==> config.mk <==
export PLATFORM = ihp-sg13g2
export DESIGN_NAME = apb_slave_mem_flat
export DESIGN_NICKNAME = d
export VERILOG_FILES = /design/src/rtl/apb_slave_pkg.sv /design/src/rtl/apb_slave_mem_if.sv /design/src/rtl/apb_slave_regbank.sv /design/src/rtl/apb_slave_mem.sv /design/src/flat_wrapper.sv
export SDC_FILE = /design/constraint.sdc
export NUM_CORES = 1
export LEC_CHECK = 0
export BUFFER_PORTS_ARGS = -buffer_cell sg13g2_buf_2
export CAP_MARGIN = 20
export CORE_MARGIN = 35
export CORE_UTILIZATION = 50
export CTS_CLUSTER_SIZE = 8
export DETAILED_ROUTE_END_ITERATION = 6
export GPL_TIMING_DRIVEN = 0
export PLACE_DENSITY_LB_ADDON = 0.15
export SYNTH_ARGS = -nofsm -noshare
export SYNTH_HDL_FRONTEND = slang
export SYNTH_SLANG_ARGS = --single-unit
==> constraint.sdc <==
create_clock -name clk -period 11.9 [get_ports clk]
set_input_delay 0.595 -clock clk [delete_from_list [all_inputs] [get_ports clk]]
set_output_delay 0.595 -clock clk [all_outputs]
set_load 0.05 [all_outputs]
==> src/rtl/apb_slave_pkg.sv <==
// Shared types and helpers for the APB4 completer with register bank:
// FSM state encoding, error-counter width and address decode.
package apb_slave_pkg;

  typedef enum logic [1:0] {
    ST_IDLE  = 2'd0,
    ST_SETUP = 2'd1,
    ST_WAIT  = 2'd2,
    ST_DONE  = 2'd3
  } apb_slave_state_t;

  localparam int ERR_CNT_W = 8;

  // Byte-offset bits inside one data word.
  function automatic int calc_ofs(input int data_w);
    return $clog2(data_w / 8);
  endfunction

  // Flags a misaligned or out-of-range byte address.
  function automatic logic addr_err(input logic [63:0] addr, input int addr_w,
                                    input int data_w, input int depth);
    int          ofs;
    logic [63:0] a;
    logic [63:0] ofs_mask;
    ofs = calc_ofs(data_w);
    if (addr_w >= 64) begin
      a = addr;
    end else begin
      a = addr & ((64'd1 << addr_w) - 64'd1);
    end
    ofs_mask = (64'd1 << ofs) - 64'd1;
    return ((a & ofs_mask) != 64'd0) || ((a >> ofs) >= 64'(depth));
  endfunction

endpackage

==> src/rtl/apb_slave_mem_if.sv <==
// APB4 bus bundle between a requester (master) and a completer (slave).
interface apb_slave_mem_if #(
  parameter int ADDR_WIDTH = 16,
  parameter int DATA_WIDTH = 32
);
  logic [ADDR_WIDTH-1:0]   paddr;
  logic                    pprot;
  logic                    psel;
  logic                    penable;
  logic                    pwrite;
  logic [DATA_WIDTH-1:0]   pwdata;
  logic [DATA_WIDTH/8-1:0] pstrb;
  logic                    pready;
  logic [DATA_WIDTH-1:0]   prdata;
  logic                    pslverr;

  modport master (
    output paddr, pprot, psel, penable, pwrite, pwdata, pstrb,
    input  pready, prdata, pslverr
  );

  modport slave (
    input  paddr, pprot, psel, penable, pwrite, pwdata, pstrb,
    output pready, prdata, pslverr
  );
endinterface

==> src/rtl/apb_slave_regbank.sv <==
// DEPTH x DATA_WIDTH word storage with a byte-strobed write port and a
// registered read port whose output can be cleared to zero.
module apb_slave_regbank #(
  parameter int DATA_WIDTH = 32,
  parameter int DEPTH      = 16
) (
  input  logic                       clk,
  input  logic                       reset,
  input  logic                       wr_en,
  input  logic [$clog2(DEPTH)-1:0]   idx,
  input  logic [DATA_WIDTH-1:0]      wr_data,
  input  logic [DATA_WIDTH/8-1:0]    wr_strb,
  input  logic                       rd_en,
  input  logic                       rd_clr,
  output logic [DATA_WIDTH-1:0]      rd_data
);
  localparam int STRB_W = DATA_WIDTH / 8;

  logic [DATA_WIDTH-1:0] mem_q [DEPTH];
  logic [DATA_WIDTH-1:0] mem_d [DEPTH];
  logic [DATA_WIDTH-1:0] rdata_q, rdata_d;

  // Next bank contents and next read register value.
  always_comb begin
    mem_d = mem_q;
    if (wr_en) begin
      for (int b = 0; b < STRB_W; b++) begin
        if (wr_strb[b]) begin
          mem_d[idx][8*b +: 8] = wr_data[8*b +: 8];
        end else begin
          mem_d[idx][8*b +: 8] = mem_q[idx][8*b +: 8];
        end
      end
    end else begin
      mem_d = mem_q;
    end

    if (rd_clr) begin
      rdata_d = '0;
    end else if (rd_en) begin
      rdata_d = mem_q[idx];
    end else begin
      rdata_d = rdata_q;
    end
  end

  // Bank and read register; reset wipes every word.
  always_ff @(posedge clk or posedge reset) begin
    if (reset) begin
      mem_q   <= '{default: '0};
      rdata_q <= '0;
    end else begin
      mem_q   <= mem_d;
      rdata_q <= rdata_d;
    end
  end

  assign rd_data = rdata_q;

endmodule

==> src/rtl/apb_slave_mem.sv <==
// APB4 completer: byte-strobed register bank, runtime wait states,
// error response and a saturating errored-transfer counter.
module apb_slave_mem
  import apb_slave_pkg::*;
#(
  parameter int ADDR_WIDTH = 16,
  parameter int DATA_WIDTH = 32,
  parameter int DEPTH      = 16
) (
  input  logic                 clk,
  input  logic                 reset,
  apb_slave_mem_if.slave       bus,
  input  logic [3:0]           wait_cfg,
  output logic [ERR_CNT_W-1:0] err_count
);
  localparam int STRB_W = DATA_WIDTH / 8;
  localparam int OFS    = calc_ofs(DATA_WIDTH);
  localparam int IDX_W  = $clog2(DEPTH);

  apb_slave_state_t      state_q, state_d;
  logic [IDX_W-1:0]      idx_q, idx_d;
  logic                  write_q, write_d;
  logic [DATA_WIDTH-1:0] wdata_q, wdata_d;
  logic [STRB_W-1:0]     strb_q, strb_d;
  logic                  err_q, err_d;
  logic [3:0]            cnt_q, cnt_d;
  logic                  pready_q, pready_d;
  logic                  pslverr_q, pslverr_d;
  logic [ERR_CNT_W-1:0]  err_count_q, err_count_d;

  logic                  enter_done_s;
  logic                  leave_s;
  logic                  wr_en_s;
  logic                  rd_en_s;
  logic                  rd_clr_s;
  logic [DATA_WIDTH-1:0] rdata_s;
  logic                  unused_pprot_s;

  assign unused_pprot_s = bus.pprot;

  // Transfer FSM: next state, latched request, wait counter and responses.
  always_comb begin
    state_d      = state_q;
    idx_d        = idx_q;
    write_d      = write_q;
    wdata_d      = wdata_q;
    strb_d       = strb_q;
    err_d        = err_q;
    cnt_d        = cnt_q;
    pready_d     = pready_q;
    pslverr_d    = pslverr_q;
    err_count_d  = err_count_q;
    enter_done_s = 1'b0;
    leave_s      = 1'b0;
    wr_en_s      = 1'b0;
    rd_en_s      = 1'b0;
    rd_clr_s     = 1'b0;

    case (state_q)
      ST_IDLE: begin
        if (bus.psel && !bus.penable) begin
          state_d = ST_SETUP;
          idx_d   = bus.paddr[OFS+IDX_W-1:OFS];
          write_d = bus.pwrite;
          wdata_d = bus.pwdata;
          strb_d  = bus.pstrb;
          err_d   = addr_err(64'(bus.paddr), ADDR_WIDTH, DATA_WIDTH, DEPTH);
          cnt_d   = wait_cfg;
        end else begin
          state_d = ST_IDLE;
        end
      end
      ST_SETUP: begin
        if (!bus.psel) begin
          leave_s = 1'b1;
        end else if (cnt_q == 4'd0) begin
          enter_done_s = 1'b1;
        end else begin
          state_d = ST_WAIT;
        end
      end
      ST_WAIT: begin
        if (!bus.psel) begin
          leave_s = 1'b1;
        end else if (cnt_q == 4'd1) begin
          enter_done_s = 1'b1;
        end else begin
          cnt_d = cnt_q - 4'd1;
        end
      end
      ST_DONE: begin
        if (!bus.psel) begin
          leave_s = 1'b1;
        end else if (bus.penable && pready_q) begin
          // Completing edge: commit good writes and count errored transfers.
          leave_s = 1'b1;
          wr_en_s = write_q && !err_q;
          if (pslverr_q && (err_count_q != {ERR_CNT_W{1'b1}})) begin
            err_count_d = err_count_q + ERR_CNT_W'(1);
          end else begin
            err_count_d = err_count_q;
          end
        end else begin
          state_d = ST_DONE;
        end
      end
      default: begin
        leave_s = 1'b1;
      end
    endcase

    // Good reads load the bank word on the same edge that raises pready.
    if (enter_done_s) begin
      state_d   = ST_DONE;
      pready_d  = 1'b1;
      pslverr_d = err_q;
      rd_en_s   = !write_q && !err_q;
      rd_clr_s  = write_q || err_q;
    end else if (leave_s) begin
      state_d   = ST_IDLE;
      pready_d  = 1'b0;
      pslverr_d = 1'b0;
      rd_clr_s  = 1'b1;
    end else begin
      rd_clr_s  = 1'b0;
    end
  end

  // State and output registers.
  always_ff @(posedge clk or posedge reset) begin
    if (reset) begin
      state_q     <= ST_IDLE;
      idx_q       <= '0;
      write_q     <= 1'b0;
      wdata_q     <= '0;
      strb_q      <= '0;
      err_q       <= 1'b0;
      cnt_q       <= 4'd0;
      pready_q    <= 1'b0;
      pslverr_q   <= 1'b0;
      err_count_q <= '0;
    end else begin
      state_q     <= state_d;
      idx_q       <= idx_d;
      write_q     <= write_d;
      wdata_q     <= wdata_d;
      strb_q      <= strb_d;
      err_q       <= err_d;
      cnt_q       <= cnt_d;
      pready_q    <= pready_d;
      pslverr_q   <= pslverr_d;
      err_count_q <= err_count_d;
    end
  end

  apb_slave_regbank #(
    .DATA_WIDTH(DATA_WIDTH),
    .DEPTH     (DEPTH)
  ) u_bank (
    .clk    (clk),
    .reset  (reset),
    .wr_en  (wr_en_s),
    .idx    (idx_q),
    .wr_data(wdata_q),
    .wr_strb(strb_q),
    .rd_en  (rd_en_s),
    .rd_clr (rd_clr_s),
    .rd_data(rdata_s)
  );

  assign bus.prdata  = rdata_s;
  assign bus.pready  = pready_q;
  assign bus.pslverr = pslverr_q;
  assign err_count   = err_count_q;

endmodule

==> src/flat_wrapper.sv <==
// flat-port wrapper written by rule: the top's interface ports become plain ports
module apb_slave_mem_flat import apb_slave_pkg::*;
#(
  parameter int ADDR_WIDTH = 16,
  parameter int DATA_WIDTH = 32,
  parameter int DEPTH      = 16
)
  (clk, reset, wait_cfg, err_count, bus_paddr, bus_pprot, bus_psel, bus_penable, bus_pwrite, bus_pwdata, bus_pstrb, bus_pready, bus_prdata, bus_pslverr);
  apb_slave_mem_if #(.ADDR_WIDTH(ADDR_WIDTH), .DATA_WIDTH(DATA_WIDTH)) bus_i ();
  input  logic clk;
  input  logic reset;
  input  logic [3:0] wait_cfg;
  output logic [ERR_CNT_W-1:0] err_count;
  input wire logic [$bits(bus_i.paddr)-1:0] bus_paddr;
  input wire logic [$bits(bus_i.pprot)-1:0] bus_pprot;
  input wire logic [$bits(bus_i.psel)-1:0] bus_psel;
  input wire logic [$bits(bus_i.penable)-1:0] bus_penable;
  input wire logic [$bits(bus_i.pwrite)-1:0] bus_pwrite;
  input wire logic [$bits(bus_i.pwdata)-1:0] bus_pwdata;
  input wire logic [$bits(bus_i.pstrb)-1:0] bus_pstrb;
  output wire logic [$bits(bus_i.pready)-1:0] bus_pready;
  output wire logic [$bits(bus_i.prdata)-1:0] bus_prdata;
  output wire logic [$bits(bus_i.pslverr)-1:0] bus_pslverr;
  assign bus_i.paddr = bus_paddr;
  assign bus_i.pprot = bus_pprot;
  assign bus_i.psel = bus_psel;
  assign bus_i.penable = bus_penable;
  assign bus_i.pwrite = bus_pwrite;
  assign bus_i.pwdata = bus_pwdata;
  assign bus_i.pstrb = bus_pstrb;
  assign bus_pready = bus_i.pready;
  assign bus_prdata = bus_i.prdata;
  assign bus_pslverr = bus_i.pslverr;
  apb_slave_mem #(.ADDR_WIDTH(ADDR_WIDTH), .DATA_WIDTH(DATA_WIDTH), .DEPTH(DEPTH)) u_core (.clk(clk), .reset(reset), .bus(bus_i), .wait_cfg(wait_cfg), .err_count(err_count));
endmodule
==> results.md, run 1 <==
- Failing checks: fanout limit
- Critical Path Start Type: register
- First-pass DRT Iterations: 4
- Share of cells above drive strength 1: 0.143
- Max-fanout violation count: 1
- Clock Latency Late Sink: 0.34 ns
- Clock slew at reported path FFs: 0.02 ns
- Clk root buf: buf_16
- Post-synthesis xor/xnor area fraction: 0.00136
- Seq cells post-synth: 602
- Metal4 wire length: 5.46 mm
- Reg-to-Reg End: u_core.u_bank.mem_q[259]$_DFFE_PP0P_
- Min-delay src: u_core.u_bank.mem_q[474]$_DFFE_PP0P_
- FMAX: 312 MHz
- Final WL: 140 mm
- DR WL Metal3: 65.4 mm
- Wl on Metal2: 69.1 mm
- Gr usage total: 0.113
- # port buffers: 101
- Worst hold path class: register to register
- WP data arrival: 3.40 ns
- Worst hold endpoint: u_core.u_bank.mem_q[474]$_DFFE_PP0P_
- Setup crit end kind: register
- Crit path max fanout: 8
- Post-Syn Nets: 2653
- Setup Skew: 0.00939 ns
- Peak supply drop: 2860 uV
- First-pass GRT wire length: 199 mm
- Rel. slew slack: 0.741
- DRT antenna net count: 0
- Final setup fails: 0
- Pre-CTS WS: 8.81 ns
- Seq pwr share: 0.511
- Tap cell count: 0
- Io pins: 104
- Die area: 0.157 sq mm
- Drt wl/cell: 45.3 um
- Slew at the pin closest to its max-slew limit: 0.650 ns
- Cts bufs inserted: 93
- Worst hold path depth: 2
- Power per cell area: 90.4 mW/mm^2
- Uppermost layer routed: Metal5
- Fin crit share: 0.269
- Internal power: 4.41 mW
- Synth area leader: dfrbpq_1
- Minimum clock period: 3.20 ns
- Post-CTS setup buffer count: 0
- Clock network power share: 0.331
- Max cap viols: 0
- CP required: 12.10 ns
- Synthesized instance count: 2591
- Layout Nets: 3155
- Core ar.: 0.105 sq mm
- Simple-gate share of the synthesized area: 0.102
- Post-synthesis cell type count: 32
- Mapped Area: 0.0532 sq mm
- Detail Placement HPWL: 109 mm
- Post-synth top area share: 0.554
- Layout area overhead: 14.2%
- Sw frac: 0.198
- Ranking of synthesized cells by area: dfrbpq_1 55%, mux2_1 12%, a21oi_1 5.2%, o21ai_1 4.4%, mux4_1 4.3%
- Net Sw Power: 1.09 mW
- Die Height: 396 um
- Post-cts resize count: 0
- Largest family of logic cells by synthesized area: multiplexers
- Pwr Total: 5.50 mW
- Reg2reg start: u_core.idx_q[2]$_DFFE_PP0P_
- CTS tree: done
- Setup ws final: 8.70 ns
- Status: finished with violations
- Final core utilization: 0.581
- Fraction of the mapped netlist area in compound gates: 0.104
- Vias/cell: 7.23
- DRT iter0 DRCs: 1503
- Die span in x: 396 um
- Vias in the first global route: 22800
- Mean post-synth cell area: 20.5 sq um
- Synth warn: 1
- R2R Setup Slk: 8.70 ns
- WS Path Type: register to register
- Clk sinks: 602
- H-tree levels: 4
- Initial core utilization: 0.508
- Number of diodes: 0
- Worst reg2reg path depth: 13
- Drt drc: 0
- CTS max path bufs: 3
- Post-synthesis mux area share: 0.158
- Hold-fix buffers at CTS: 0
- Initial antenna violation count: 0
- Seq/Total Area, Yosys: 0.554
- Final Max Slew Viols: 0
- Via count: 22400
- Leak: 3210 nW
- Total grt overflow: 0
- GPL Wtd Cong: 0.482
- Final Hold Violating Endpoints: 0
- Gate power share: 0.157
- # rows: 85
- RSZ-0062 raised after global routing: no
- Largest net degree at the start of global routing: 17
-- synthesized netlist by cell type --
library cell  number
nand3_1           10
buf_1             36
buf_8             76
nand2_1          287
nor3_2             2
xnor2_1            4
dfrbpq_1         602
xor2_1             1
nand4_1            3
a221oi_1           5
mux2_1           339
buf_2             52
inv_1              5
a21o_1             6
and2_1            71
and4_1             1
inv_2              2
nor4_2             2
a22oi_1           27
mux4_1            60
nor2b_1            9
nand2b_1           9
nor4_1             9
or2_1              2
and3_1             1
nor3_1             7
a21oi_1          304
nor2_1           292
inv_4              1
buf_16             4
o21ai_1          256
buf_4            106
-- how the worst max path moves through the flow --
| stage | from | endpoint | slack [ns] | cells past startpoint |
|---|---|---|---|---|
| finish | u_core.idx_q[2]$_DFFE_PP0P_ | u_core.u_bank.mem_q[259]$_DFFE_PP0P_ | 8.70 | 13 |
| floorplan | reset | u_core.bus.pready$_DFFE_PP0P_ | 1.0 | 1 |
| CTS | u_core.idx_q[2]$_DFFE_PP0P_ | u_core.u_bank.mem_q[265]$_DFFE_PP0P_ | 8.79 | 13 |
| global placement | reset | u_core.u_bank.mem_q[413]$_DFFE_PP0P_ | -2.86 | 2 |
| global route | u_core.idx_q[2]$_DFFE_PP0P_ | u_core.u_bank.mem_q[266]$_DFFE_PP0P_ | 8.62 | 13 |
| detailed placement | u_core.idx_q[2]$_DFFE_PP0P_ | u_core.u_bank.mem_q[266]$_DFFE_PP0P_ | 8.81 | 13 |
-- state kept, by name (all words and copies together), names as in the netlist, 2 cells and up --
name                   count
u_core.wdata_q            32
u_core.idx_q               4
u_core.u_bank.mem_q      512
u_core.err_count           8
u_core.state_q             2
u_core.cnt_q               4
u_core.strb_q              4
u_core.u_bank.rd_data     32
-- cell families (layout without fill, tap and decap cells) --
logic type | count (synthesis) | count (layout)
simple gates | 705 | 705
flops | 602 | 602
compound gates | 598 | 598
mux | 399 | 399
buf+inv | 282 | 787
xor+xnor | 5 | 5
-- critical path: stages, from the launching register on --
cell and delay, ns:
dfrbpq_1 0.20, buf_8 0.09, buf_1 0.31, buf_2 0.23, buf_1 0.41, buf_2 0.26
buf_1 0.39, nand3_1 0.17, buf_4 0.14, buf_4 0.10, buf_1 0.26, buf_4 0.16
buf_1 0.19, o21ai_1 0.14
-- power groups by stage --
stage	registers (mW)	clock network (mW)	logic, mW
2_1_floorplan	2.91	0	0.578
3_3_place_gp	2.95	0	0.768
4_1_cts	2.81	1.81	0.855
5_1_grt	2.81	1.88	0.902
3_5_place_dp	2.83	0	0.853
6_report	2.81	1.82	0.866
-- area by class of cell --
type                       count  area [sq um]
fill                        5242         43900
sequential                   602         29500
multi-input combinational   1707         19400
clock buffer                  98          4450
buffer                       274          4250
timing repair buffer         407          3140
inverter                       8          52.6
-- cell usage in the layout (no fill, tap or decap), drive strengths merged, types with 2 or more instances in the layout --
master / netlist / routed
buf: 274 / 779
nand3: 10 / 10
a22oi: 27 / 27
nor2b: 9 / 9
and2: 71 / 71
a21o: 6 / 6
inv: 8 / 8
nor3: 9 / 9
xnor2: 4 / 4
or2: 2 / 2
dfrbpq: 602 / 602
a21oi: 304 / 304
a221oi: 5 / 5
nor4: 11 / 11
o21ai: 256 / 256
nand2b: 9 / 9
nor2: 292 / 292
nand4: 3 / 3
nand2: 287 / 287
mux2: 339 / 339
mux4: 60 / 60
-- per-stage QoR --
stage	cells	setup TNS, ns	hold slack (ns)	cell area, sq um
floorplan	2591	0	0.262	53200
global placement	2692	-1472.06	0.270	54200
detailed placement	2998	0	0.275	56400
CTS	3096	0	0.282	60800
global route	3096	0	0.288	60800
finish	3096	0	0.280	60800
-- metal layers --
layer / vias to the layer above / GRT usage
Metal1: 10500 / -
Metal2: 11100 / 0.265
Metal3: 720 / 0.191
Metal4: 21 / 0.00239
Metal5: - / 0.000363
(Power assumes the default switching activity.)
==> run 2: changes to the inputs <==
Clock period 11.9 ns to 2.8 ns, I/O delays scaled along.
==> run 2 against run 1 <==
Against the previous run: the run still ends with fanout limit unresolved; routed wire length increased by 0.29%; clock power increased to 4.2 times the previous value; critical path type unchanged; fmax increased by 18%; largest cell class unchanged.
==> results.md, run 2 (synthesized netlist as in run 1, its figures left out) <==
- Status: finished with violations
- Failing checks: fanout limit
- Die Height: 396 um
- FMAX: 369 MHz
- WS Path Type: register to register
- Setup tns final: 0 ns
- Commonest non-fill, non-tap cell in the layout: dfrbpq_1
- WP data arrival: 2.91 ns
- Cell area after layout: 0.0616 sq mm
- Fin crit share: 0.968
- Crit path max fanout: 8
- Via count: 22600
- Cts bufs inserted: 93
- Slew at the pin closest to its max-slew limit: 0.620 ns
- Die span in x: 396 um
- Initial core utilization: 0.508
- Largest register FFs: 512
- Crit path capture: u_core.u_bank.mem_q[31]$_DFFE_PP0P_
- Worst path slowest cell: buf_1
- Number of diodes: 0
- Layout area overhead: 15.7%
- Minimum clock period: 2.71 ns
- Total stage count of the critical path: 10
- Crit path max-delay family: buffers and inverters
- Clock slew at reported path FFs: 0.03 ns
- Area after DPL: 0.0564 sq mm
- CTS max path bufs: 3
- Vias/cell: 7.18
- # rows: 85
- Detail Placement HPWL: 109 mm
- First-pass GRT wire length: 200 mm
- Fill count: 5200
- Reg-to-Reg End: u_core.u_bank.mem_q[31]$_DFFE_PP0P_
- Vias in the first global route: 23100
- Hold WS: 0.0675 ns
- Drt wl/cell: 44.7 um
- Worst hold path class: primary input to register
- CP required: 3.00 ns
- Worst reg2reg path depth: 10
- H-tree levels: 4
- Rel. slew slack: 0.753
- Max-fanout violation count: 1
- Final Hold Violating Endpoints: 0
- GPL Wtd Cong: 0.483
- Critical Path Start Type: register
- First-pass DRT Iterations: 5
- Setup crit end kind: register
- Crit path cell chain: buf_2 > inv_2 > buf_8 > buf_1 > buf_8 > buf_1 > mux4_1 > a21oi_1 > buf_4 > a21oi_1
- Crit path from: u_core.idx_q[0]$_DFFE_PP0P_
- Final Max Slew Viols: 0
- Drt drc: 0
- Worst Path Buf+Inv: 7
- Total grt overflow: 0
- Most frequent cells in the layout: 602 x dfrbpq_1, 339 x mux2_1, 336 x buf_1
- RSZ-0062 raised after global routing: no
- Final WL: 141 mm
- # port buffers: 101
- Power per cell area: 380 mW/mm^2
- Peak supply drop: 8960 uV
- Io pins: 104
- Gr usage total: 0.113
- Final setup fails: 0
- R2R Setup Slk: 0.09 ns
- # placed instances: 3002
- Initial antenna violation count: 0
- Clock Latency Late Sink: 0.34 ns
- Largest net degree at the start of global routing: 17
- Biggest register: u_core.u_bank.mem_q
- Setup Skew: 0.00895 ns
- Leak: 3170 nW
- Die area: 0.157 sq mm
- CTS tree: done
- Max incr delay on CP: 0.47 ns
- Core ar.: 0.105 sq mm
- DRT iter0 DRCs: 1383
- Reg2reg start: u_core.idx_q[0]$_DFFE_PP0P_
- Non-filler instance count after layout: 3144
- Layout Nets: 3203
- Max cap viols: 0
- Clk sinks: 602
- Tap cell count: 0
- Clk root buf: buf_16
- DRT antenna net count: 0
- Share of cells above drive strength 1: 0.145
[run 2: cell count changes in the layout (fill, tap and decap cells not counted)]
cell and change:
buf_1 -6, buf_2 +11, dlygate4sd3_1 +43, inv_1 -1
inv_8 +1
[run 2: how the worst min path moves through the flow]
stage	start	end	slack (ns)	cells after the start
6_report	bus_paddr[2]	u_core.idx_q[0]$_DFFE_PP0P_	0.07	2
2_1_floorplan	wait_cfg[0]	u_core.cnt_q[0]$_DFFE_PP0P_	0.24	2
3_5_place_dp	u_core.u_bank.mem_q[362]$_DFFE_PP0P_	u_core.u_bank.mem_q[362]$_DFFE_PP0P_	0.28	2
3_3_place_gp	u_core.u_bank.mem_q[359]$_DFFE_PP0P_	u_core.u_bank.mem_q[359]$_DFFE_PP0P_	0.27	2
5_1_grt	bus_pwdata[6]	u_core.wdata_q[6]$_DFFE_PP0P_	0.01	2
4_1_cts	wait_cfg[3]	u_core.cnt_q[3]$_DFFE_PP0P_	0.006	3
[run 2: worst register-to-register path, stage by stage (launching register included)]
cell and delay (ns):
dfrbpq_1 0.17, buf_2 0.09, inv_2 0.14, buf_8 0.14, buf_1 0.47, buf_8 0.22
buf_1 0.45, mux4_1 0.48, a21oi_1 0.19, buf_4 0.17, a21oi_1 0.07
[run 2: area by class of cell]
type	count	area (sq um)	share of cell area
buffer	274	4250	0.0689
clock buffer	98	4450	0.0722
inverter	8	65.3	0.00106
multi-input combinational	1707	19400	0.316
sequential	602	29500	0.479
timing repair buffer	455	3900	0.0632
[run 2: repair_timing]
item                                   CTS  global route
hold buffers                            43             0
setup buffers                            1             0
gates resized for setup                  6             4
pin swaps                                1             0
endpoints found under the hold margin   44             0
setup endpoints to repair              115            81
[run 2: per-layer routing]
layer	vias up	routed length (um)	global-route usage
Metal5	-	170	0
Metal4	14	5140	0.00186
Metal3	651	65800	0.192
Metal1	10600	-	-
Metal2	11300	69500	0.266
[run 2: through the flow]
stage	power, mW	setup slack, ns	utilization
floorplan	14.5	1.14	-
global placement	15.4	0.0167	0.517
detailed placement	15.7	-0.288	0.539
CTS	23.3	0.00882	0.588
global route	23.8	0.0101	0.588
finish	23.4	0.0893	0.588
[run 2: power by group]
group | total [mW] | switching [mW] | internal [mW]
logic | 3.71 | 1.90 | 1.82
registers | 11.9 | 0.0822 | 11.9
clock network | 7.73 | 2.65 | 5.08
==> run 3: changes to the inputs <==
Settings changed: SYNTH_HIERARCHICAL set to 1.
==> run 3 against run 2 <==
Against the previous run: the flow still finishes with violations (fanout limit); synthesized cell count decreased by 6.3%; sequential power about the same; power increased by 15%; clock-buffer cell count unchanged; clock skew about the same; flip-flop and latch count unchanged; worst setup slack improved by 0.039 ns; area after synthesis increased by 1.5%; highest routed layer unchanged; critical path type unchanged.
==> results.md, run 3 <==
- Worst hold path class: primary input to register
- Status: finished with violations
- First-pass GRT wire length: 192 mm
- Crit path max fanout: 8
- Final Max Slew Viols: 0
- GPL Wtd Cong: 0.509
- Layout area overhead: 15.4%
- RSZ-0062 raised after global routing: no
- Max cap viols: 0
- # port buffers: 102
- Minimum clock period: 2.67 ns
- Seq cells post-synth: 602
- Drt wl/cell: 45.7 um
- # rows: 86
- Peak supply drop: 10300 uV
- Synth area leader: dfrbpq_1
- WP data arrival: 2.90 ns
- Cts bufs inserted: 93
- Commonest non-fill, non-tap cell in the layout: dfrbpq_1
- Failing checks: fanout limit
- Slew at the pin closest to its max-slew limit: 0.550 ns
- DRT iter0 DRCs: 1311
- Metal4 wire length: 6.85 mm
- Setup Skew: 0.00931 ns
- Post-Syn Nets: 2490
- Clk sinks: 602
- Cell area after layout: 0.0624 sq mm
- Io pins: 104
- Ranking of synthesized cells by area: dfrbpq_1 55%, mux2_1 17%, a21oi_1 5.6%, mux4_1 4.2%, nor2_1 4.1%
- CTS tree: done
- Power per cell area: 433 mW/mm^2
- Mapped Area: 0.0540 sq mm
- Detail Placement HPWL: 105 mm
- Tap cell count: 0
- Die Height: 399 um
- Fill count: 5235
- Final WL: 136 mm
- Final Hold Violating Endpoints: 0
- Vias/cell: 7.25
- Pwr Total: 27.0 mW
- Gr usage total: 0.108
- Clock Latency Late Sink: 0.34 ns
- Number of diodes: 0
- CP required: 3.02 ns
- Largest register FFs: 512
- Die span in x: 399 um
- Biggest register: u_core/u_bank/mem_q
- Final setup fails: 0
- Most frequent cells in the layout: 602 x dfrbpq_1, 517 x mux2_1, 336 x a21oi_1
- Mean post-synth cell area: 22.3 sq um
- Core ar.: 0.107 sq mm
- Wl on Metal2: 65.7 mm
- Initial antenna violation count: 1
- Post-synthesis cell type count: 36
- Layout Nets: 3032
- Setup crit end kind: register
- H-tree levels: 4
- Post-synth top area share: 0.546
- Via count: 21500
- Vias in the first global route: 22300
- Area after DPL: 0.0571 sq mm
- Max-fanout violation count: 1
- Initial core utilization: 0.506
- Synthesized instance count: 2428
- Seq/Total Area, Yosys: 0.546
- CTS max path bufs: 3
- Synth warn: 5
- Largest net degree at the start of global routing: 17
- Total grt overflow: 0
- Clk root buf: buf_16
- Count leader, synth: dfrbpq_1
- DRT antenna net count: 0
- WS Path Type: register to register
- Drt drc: 0
- Post-synth top cells: 602 x dfrbpq_1, 517 x mux2_1, 336 x a21oi_1, 306 x nor2_1, 93 x buf_8
- Leak: 3280 nW
- Share of cells above drive strength 1: 0.162
- FMAX: 374 MHz
- First-pass DRT Iterations: 5
- DR WL Metal3: 63.1 mm
- Top_reg_cell synth: dfrbpq_1
- Rel. slew slack: 0.780
- Clock slew at reported path FFs: 0.02 ns
- Fin crit share: 0.954
- Critical Path Start Type: register
- Die area: 0.159 sq mm
==> run 3: changes by cell type after synthesis, moves of 38 or more <==
cell,change
nand2_1,-244
o21ai_1,-185
mux2_1,+178
and2_1,-68
buf_4,-39
a22oi_1,+38
==> run 3: critical path, cell delays in order (launching register included) <==
cell and delay (ns):
dfrbpq_1 0.19, buf_8 0.08, buf_1 0.15, nand4_1 0.15, buf_2 0.12, nor3_2 0.09
buf_8 0.11, nor2b_2 0.15, nand2_2 0.16, nor2_1 0.14, buf_4 0.15, buf_1 0.32
buf_8 0.17, buf_1 0.30, mux2_1 0.24
==> run 3: layout make-up <==
class	count	area [sq um]	area share
multi-input cells	1536	20000	0.321
clock buffers	98	4450	0.0713
plain buffers	250	4280	0.0687
flip-flops and latches	602	29500	0.473
inverters	40	225	0.00361
repair buffers	447	3890	0.0623
==> run 3: metal layers <==
metal   track usage  share of wire
Metal5            0        0.00041
Metal3        0.182           0.47
Metal4      0.00932          0.050
Metal2        0.249           0.48
==> run 3: where the power goes <==
part / internal (mW) / switching (mW)
Combinational: 3.52 / 3.54
Clock: 5.08 / 2.64
Sequential: 12.0 / 0.169
==> run 3: stage by stage <==
stage	TNS [ns]	std cells	setup slack, ns	hold WS, ns	util
after CTS	0	2971	0.00445	0.000758	0.584
after floorplan	0	2428	0.122	0.227	-
after global placement	-442.61	2530	-1.11	0.280	0.515
final	0	2973	0.129	0.0735	0.584
after global routing	0	2973	0.00625	0.0112	0.584
after detailed placement	-28.51	2826	-0.457	0.280	0.535
==> run 3: worst paths after layout <==
| path | startpoint | endpoint | slack [ns] | cells after the start |
|---|---|---|---|---|
| max | u_core/state_q[1]$_DFFE_PP0P_ | u_core/u_bank/mem_q[98]$_DFFE_PP0P_ | 0.13 | 14 |
| min | wait_cfg[1] | u_core/cnt_q[1]$_DFFE_PP0P_ | 0.07 | 4 |
| max reg2reg | u_core/state_q[1]$_DFFE_PP0P_ | u_core/u_bank/mem_q[98]$_DFFE_PP0P_ | 0.13 | 14 |
| min reg2reg | u_core/err_count[2]$_DFFE_PP0P_ | u_core/err_count[2]$_DFFE_PP0P_ | 0.29 | 1 |
| max in group asynchronous | reset | u_core/u_bank/mem_q[45]$_DFFE_PP0P_ | 1.15 | 9 |
| min in group asynchronous | reset | u_core/wdata_q[20]$_DFFE_PP0P_ | 0.44 | 3 |
==> run 3: kinds of logic (layout without fill, tap and decap cells) <==
kind of cell / Yosys count / after routing / share of synthesized area
AOI/OAI and AO/OA: 477 / 477 / 0.0826
xor gates and xnor gates: 4 / 4 / 0.00107
buffers and inverters: 290 / 835 / 0.0833
DFF: 602 / 602 / 0.546
muxes: 576 / 576 / 0.215
and+or+nand+nor: 479 / 479 / 0.0720
==> run 3: repair_timing <==
item / CTS / global route
setup endpoints to repair: 291 / 109
hold buffers: 45 / 0
gates resized for setup: 9 / 10
pin swaps: 1 / 1
setup buffers: 2 / 2
endpoints found under the hold margin: 46 / 0
